## config.mk

```make
export PLATFORM = ihp-sg13g2
export DESIGN_NAME = matvec_ctrl
export DESIGN_NICKNAME = d
export VERILOG_FILES = /design/src/rtl/matmul_pkg.sv /design/src/rtl/mac_lane.sv /design/src/rtl/matvec_ctrl.sv
export SDC_FILE = /design/constraint.sdc
export NUM_CORES = 2
export LEC_CHECK = 0
export BUFFER_PORTS_ARGS = -buffer_cell sg13g2_buf_2
export CAP_MARGIN = 5
export CORE_ASPECT_RATIO = 1.25
export CORE_UTILIZATION = 35
export CTS_CLUSTER_DIAMETER = 40
export DETAILED_ROUTE_END_ITERATION = 16
export GPL_ROUTABILITY_DRIVEN = 0
export PLACE_DENSITY = 0.61
export SYNTH_ARGS = -nofsm -noshare
export SYNTH_HDL_FRONTEND = slang
export SYNTH_SLANG_ARGS = --single-unit
```

## constraint.sdc

```tcl
create_clock -name clk -period 4.1 [get_ports clk]
set_input_delay 0.82 -clock clk [delete_from_list [all_inputs] [get_ports clk]]
set_output_delay 0.82 -clock clk [all_outputs]
set_load 0.03 [all_outputs]
```

## src/rtl/matmul_pkg.sv

```systemverilog
// -----------------------------------------------------------------------------
// matmul_pkg
// Shared definitions for the matrix-vector MAC controller:
//   state_t     - controller FSM states
//   ceil_div    - integer ceiling division, used to size the chunk count
//   clog2_min1  - address/index width that never collapses to zero bits
//   lane_byte   - extracts the signed byte of one lane from a packed word
// -----------------------------------------------------------------------------
package matmul_pkg;

    typedef enum logic [1:0] {
        IDLE   = 2'd0,
        MAC    = 2'd1,
        REDUCE = 2'd2,
        OUT    = 2'd3
    } state_t;

    // Widest packed memory word lane_byte() can take apart (128 lanes).
    localparam int MAX_WORD_BITS = 1024;

    function automatic int ceil_div(input int num, input int den);
        return (num + den - 1) / den;
    endfunction

    // A single-entry range still needs a 1-bit signal to drive a port.
    function automatic int clog2_min1(input int n);
        return (n <= 2) ? 1 : $clog2(n);
    endfunction

    // Lane l of a packed word lives in bits [8l+7:8l]. Callers zero-extend
    // their word to MAX_WORD_BITS so one helper serves every lane count.
    function automatic logic signed [7:0] lane_byte(
        input logic [MAX_WORD_BITS-1:0] word,
        input int                       lane
    );
        return $signed(word[8*lane +: 8]);
    endfunction

endpackage

```

## src/rtl/mac_lane.sv

```systemverilog
// -----------------------------------------------------------------------------
// mac_lane
// One lane of the MAC array: acc += w*a with the 16-bit signed product
// sign-extended to ACCW and the sum wrapping modulo 2^ACCW.
//   clk   in   clock
//   clr   in   clear the accumulator (wins over en)
//   en    in   a valid operand pair is present this cycle
//   mask  in   operand pair lies past the end of the row; contributes 0
//   w, a  in   signed 8-bit operands
//   acc   out  signed ACCW-bit running sum (ACCW must be at least 16)
// -----------------------------------------------------------------------------
module mac_lane #(
    parameter int ACCW = 32
) (
    input  logic                   clk,
    input  logic                   clr,
    input  logic                   en,
    input  logic                   mask,
    input  logic signed [7:0]      w,
    input  logic signed [7:0]      a,
    output logic signed [ACCW-1:0] acc
);

    logic signed [15:0]     prod;
    logic signed [ACCW-1:0] prod_ext;

    // Both operands are signed, so the product is computed signed at 16 bits
    // and the size cast sign-extends it to the accumulator width.
    assign prod     = w * a;
    assign prod_ext = ACCW'(prod);

    always_ff @(posedge clk) begin
        if (clr) begin
            acc <= '0;
        end else if (en && !mask) begin
            acc <= acc + prod_ext;
        end
    end

endmodule

```

## src/rtl/matvec_ctrl.sv

```systemverilog
// -----------------------------------------------------------------------------
// matvec_ctrl
// Sequencing controller for a P-lane int8 MAC array computing y = W*x.
// For every row it streams CHUNKS packed words from the weight and
// activation RAMs, accumulates per lane, reduces the lanes serially and
// presents one result per row on a valid/ready stream.
//
// Ports
//   clk, resetn            clock, synchronous active-low reset
//   start                  begin a full ROWS pass (sampled only when idle)
//   busy                   high whenever the controller is not idle
//   done                   one-cycle pulse after the last row's handshake
//   w_rd_en / w_rd_addr    weight RAM read, address = row*CHUNKS + chunk
//   w_rd_data              weight word, 1-cycle latency, lane l = [8l+7:8l]
//   a_rd_en / a_rd_addr    activation RAM read, address = chunk
//   a_rd_data              activation word, same latency and packing
//   out_valid / out_ready  result handshake
//   out_data, out_row      signed dot product and its row index
// -----------------------------------------------------------------------------
module matvec_ctrl
    import matmul_pkg::*;
#(
    parameter  int ROWS   = 4,
    parameter  int COLS   = 70,
    parameter  int P      = 8,
    parameter  int ACCW   = 32,
    localparam int CHUNKS = ceil_div(COLS, P),
    localparam int WAW    = clog2_min1(ROWS * CHUNKS),
    localparam int AAW    = clog2_min1(CHUNKS),
    localparam int RW     = clog2_min1(ROWS)
) (
    input  logic                   clk,
    input  logic                   resetn,
    input  logic                   start,
    output logic                   busy,
    output logic                   done,
    output logic                   w_rd_en,
    output logic [WAW-1:0]         w_rd_addr,
    input  logic [8*P-1:0]         w_rd_data,
    output logic                   a_rd_en,
    output logic [AAW-1:0]         a_rd_addr,
    input  logic [8*P-1:0]         a_rd_data,
    output logic                   out_valid,
    input  logic                   out_ready,
    output logic signed [ACCW-1:0] out_data,
    output logic [RW-1:0]          out_row
);

    localparam int IW = clog2_min1(P);
    // Number of live lanes in the final chunk of a row (1..P).
    localparam int TAIL = COLS - (CHUNKS - 1) * P;

    state_t                 state_reg;
    logic [RW-1:0]          row_reg;
    logic [AAW-1:0]         chunk_reg;      // chunk being requested
    logic [WAW-1:0]         w_addr_reg;
    logic                   rd_en_reg;
    logic                   rd_vld_reg;     // RAM data valid this cycle
    logic [AAW-1:0]         rd_chunk_reg;   // chunk the RAM data belongs to
    logic [IW-1:0]          idx_reg;
    logic signed [ACCW-1:0] out_data_reg;
    logic                   done_reg;

    logic signed [ACCW-1:0] lane_acc [P];
    logic                   lane_clr;
    logic                   last_chunk;
    logic                   last_row;

    assign last_chunk = (rd_chunk_reg == AAW'(CHUNKS - 1));
    assign last_row   = (row_reg == RW'(ROWS - 1));

    // Lane accumulators are cleared at the start of a pass, on the handshake
    // that advances to the next row, and while reset is held.
    always_comb begin
        lane_clr = 1'b0;
        if (!resetn) begin
            lane_clr = 1'b1;
        end else if (state_reg == IDLE && start) begin
            lane_clr = 1'b1;
        end else if (state_reg == OUT && out_ready && !last_row) begin
            lane_clr = 1'b1;
        end
    end

    // -------------------------------------------------------------------------
    // MAC lanes
    // -------------------------------------------------------------------------
    generate
        for (genvar gi = 0; gi < P; gi++) begin : g_lane
            logic lane_mask;

            // Only lanes beyond the row's tail ever need masking, and only
            // while the last chunk of the row is being accumulated.
            if (gi >= TAIL) begin : g_tail
                assign lane_mask = last_chunk;
            end else begin : g_full
                assign lane_mask = 1'b0;
            end

            mac_lane #(
                .ACCW (ACCW)
            ) u_lane (
                .clk  (clk),
                .clr  (lane_clr),
                .en   (rd_vld_reg),
                .mask (lane_mask),
                .w    (lane_byte(MAX_WORD_BITS'(w_rd_data), gi)),
                .a    (lane_byte(MAX_WORD_BITS'(a_rd_data), gi)),
                .acc  (lane_acc[gi])
            );
        end
    endgenerate

    // -------------------------------------------------------------------------
    // Controller FSM
    // -------------------------------------------------------------------------
    always_ff @(posedge clk) begin
        if (!resetn) begin
            state_reg    <= IDLE;
            row_reg      <= '0;
            chunk_reg    <= '0;
            w_addr_reg   <= '0;
            rd_en_reg    <= 1'b0;
            rd_vld_reg   <= 1'b0;
            rd_chunk_reg <= '0;
            idx_reg      <= '0;
            out_data_reg <= '0;
            done_reg     <= 1'b0;
        end else begin
            done_reg     <= 1'b0;
            // Read-valid pipeline mirrors the fixed 1-cycle RAM latency.
            rd_vld_reg   <= rd_en_reg;
            rd_chunk_reg <= chunk_reg;

            case (state_reg)
                IDLE: begin
                    if (start) begin
                        state_reg    <= MAC;
                        row_reg      <= '0;
                        chunk_reg    <= '0;
                        w_addr_reg   <= '0;
                        rd_en_reg    <= 1'b1;
                        out_data_reg <= '0;
                    end
                end

                MAC: begin
                    // Request side: walk chunk 0..CHUNKS-1 then stop. The
                    // address stays on the last chunk until the next row.
                    if (rd_en_reg) begin
                        if (chunk_reg == AAW'(CHUNKS - 1)) begin
                            rd_en_reg <= 1'b0;
                        end else begin
                            chunk_reg  <= chunk_reg + AAW'(1);
                            w_addr_reg <= w_addr_reg + WAW'(1);
                        end
                    end
                    // Accumulate side: the lanes absorb the last chunk on
                    // this edge, so reduction may start next cycle.
                    if (rd_vld_reg && last_chunk) begin
                        state_reg    <= REDUCE;
                        idx_reg      <= '0;
                        out_data_reg <= '0;
                    end
                end

                REDUCE: begin
                    out_data_reg <= out_data_reg + lane_acc[idx_reg];
                    if (idx_reg == IW'(P - 1)) begin
                        state_reg <= OUT;
                    end else begin
                        idx_reg <= idx_reg + IW'(1);
                    end
                end

                OUT: begin
                    if (out_ready) begin
                        if (last_row) begin
                            state_reg <= IDLE;
                            done_reg  <= 1'b1;
                        end else begin
                            // Next row's first read issues right after the
                            // handshake; its weights follow contiguously.
                            state_reg  <= MAC;
                            row_reg    <= row_reg + RW'(1);
                            chunk_reg  <= '0;
                            w_addr_reg <= w_addr_reg + WAW'(1);
                            rd_en_reg  <= 1'b1;
                        end
                    end
                end

                default: begin
                    state_reg <= IDLE;
                end
            endcase
        end
    end

    assign busy      = (state_reg != IDLE);
    assign done      = done_reg;
    assign w_rd_en   = rd_en_reg;
    assign a_rd_en   = rd_en_reg;
    assign w_rd_addr = w_addr_reg;
    assign a_rd_addr = chunk_reg;
    assign out_valid = (state_reg == OUT);
    assign out_data  = out_data_reg;
    assign out_row   = row_reg;

endmodule

```

==> run metrics <==
max-slew violation count 0; Rows 180; Die Footprint 420,000 um^2; Total GRT Usage 0.0923; Largest stage delay, worst path 290 ps; Slew @ Worst Pin 592 ps; Iter 0 DRT Violations 4,717; CP Launch Type primary input; Metal3 wire length 125 mm; Max Freq 0.242 GHz; final period utilization 1.01; CP Capture Type flip-flop; sequential fraction of the synthesis area 0.116; share of cells above drive strength 1 0.0780; setup TNS -105 ps; crit-path most repeated cell o21ai_1; Sink Count 312; antenna fix cells 0; routed vias 82,800; drt first pass iters 5; number of port buffers 180; fin area 161,000 um^2; clock skew 23.5 ps; # DRC 0; Max clock buf depth 3; CP Max Fanout 5; Final Hold Fails 0; Mapped Area 131,000 um^2; Setup WS pre-CTS -501 ps; worst min-delay path class reg -> reg; core region area 373,000 um^2; vias in the first global route 77,300; largest net degree at the start of global routing 17; FF+latch count, synth 312; Max VDD drop 14.4 mV; final setup fails 5; worst setup path category in -> reg; crit path time final 4140 ps; die height 720 um; root buffer cell buf_16; Layout fillers 24,500; Worst slew margin 0.764; first-pass GRT wire length 484 mm; routed len/inst 21.2 um; pins over their fanout limit 1; hold slack 308 ps; syn_area_per_cell 11.1 um^2; overall routed net length 314 mm; CTS tree built; Worst-Skew Late Latency 370 ps; top_reg_cell synth dfrbpq_1; Detailed Place HPWL 265 mm; Final Power 28.9 mW; Gate Count Post-Synth 11,800; crit-path leading delay family compound AO/OA/AOI/OAI gates; slowest CP cell or4_1; Die X 583 um; Worst Path Required 4320 ps; total gr overflow 0; post-synth cell types 44; WP buf/inv 4; # IOs 181; PwrDens 180 nW/um^2; post-route ant nets 0; max reg flops 256; Clock transition at path regs 20 ps; final worst setup slack -37.4 ps; CTS buffer count 101; initial antenna violation count 8; H-Tree Depth 4; max-capacitance violation count 0; # Taps 0; Nets 14,900; Layout Cells excl Fill 14,800; P_leak 13,900 nW; failing checks max-fanout violations, negative setup slack; DP Area 149,000 um^2; Finished Core Util 0.431; Worst EP arrival 4360 ps; status finished, violations left; Syn-to-layout area delta 22.2%; Via density 5.59; Yosys Warn Count 1; dpl cells 14,400; Initial Utilization 0.353; Metal2 WL 172 mm; routed length on Metal4 16.9 mm; RSZ-0062 raised after global routing yes
[per-layer routing]
metal / GRT usage / vias to the layer above / share of wire
Metal5: 0.000493 / - / 0.0017
Metal4: 0.00360 / 20 / 0.054
Metal3: 0.138 / 2025 / 0.40
Metal2: 0.235 / 36100 / 0.55
Metal1: - / 44700 / -
[report_power, final]
part / internal (mW) / switching, mW
Clock: 4.70 / 1.66
Sequential: 4.39 / 0.226
Combinational: 8.43 / 9.52
[Yosys cell counts, types with 9 or more instances]
master	instances	area (um^2)
nor2_1	1295	9400
xnor2_1	1518	22000
buf_4	158	2290
nand4_1	137	1490
or4_1	9	131
buf_8	120	2830
nor3_1	230	2090
or3_1	43	546
inv_1	305	1660
mux4_1	63	2400
a21oi_1	1127	10200
buf_1	1067	7740
nand3b_1	40	508
and4_1	18	261
xor2_1	438	6360
and2_1	239	2170
dfrbpq_1	312	15300
nor4_2	10	218
nor2b_1	197	1790
and3_1	68	864
nand2b_1	265	2400
nand2_1	1327	9630
a21oi_2	16	232
a22oi_1	230	2500
nand3_1	240	2180
buf_2	297	2690
a21o_1	237	3010
or2_1	146	1320
nor4_1	37	403
a221oi_1	125	1810
mux2_1	135	2450
nand2_2	22	240
o21ai_1	1293	11700
[cells in the final DEF (no fill, tap or decap), types with 146 or more instances in the layout]
cell / count
buf_1: 3459
xnor2_1: 1518
o21ai_1: 1293
nor2_1: 1280
nand2_1: 1272
a21oi_1: 1076
buf_2: 464
xor2_1: 438
inv_1: 313
tiehi: 312
dfrbpq_1: 310
nand2b_1: 262
nand3_1: 240
and2_1: 234
a21o_1: 233
a22oi_1: 230
nor3_1: 210
nor2b_1: 194
buf_8: 181
buf_16: 149
or2_1: 146
[cell families after synthesis]
family          Yosys count  share of synthesized area
compound gates         3029                      0.225
mux                     198                     0.0369
simple gates           4342                      0.273
other cells               1                  0.0000552
buf+inv                1953                      0.133
flops                   312                      0.116
xor+xnor               1956                      0.216
[layout make-up]
type | instances | area, um^2 | share of cell area
tie cells | 312 | 2260 | 0.0141
clock buffers | 138 | 6000 | 0.0374
clock inverters | 36 | 285 | 0.00177
flip-flops and latches | 312 | 15300 | 0.0952
multi-input cells | 9525 | 99600 | 0.620
repair buffers | 4194 | 35500 | 0.221
inverters | 306 | 1670 | 0.0104
[worst reg2reg max path: cells and delay by family (launching register included)]
kind                   cells  stage delay [ps]
XOR/XNOR                   1              130
AND/OR/NAND/NOR           10             1130
flip-flops                 1              210
buffers and inverters      4              620
multiplexers               2              310
AO/OA/AOI/OAI             10             1270
[timing repair]
| action | in CTS | in global routing |
|---|---|---|
| setup buffers | 52 | 253 |
| pin swaps | 43 | 477 |
| endpoints found under the setup margin | 9 | 61 |
| hold buffers | 0 | 0 |
| resized for setup | 20 | 480 |
[final timing paths]
kind	startpoint	end	slack, ps	cells past startpoint
worst min register to register	g_lane[7].u_lane.acc[27]$_SDFFE_PP0P_	g_lane[7].u_lane.acc[27]$_SDFFE_PP0P_	310	2
worst max-delay path	w_rd_data[33]	g_lane[4].u_lane.acc[30]$_SDFFE_PP0P_	-40	28
worst max register to register	idx_reg[0]$_SDFFE_PN0P_	out_data[31]$_SDFFE_PN0P_	300	27
worst min-delay path	g_lane[7].u_lane.acc[27]$_SDFFE_PP0P_	g_lane[7].u_lane.acc[27]$_SDFFE_PP0P_	310	2
(Power assumes the default switching activity.)
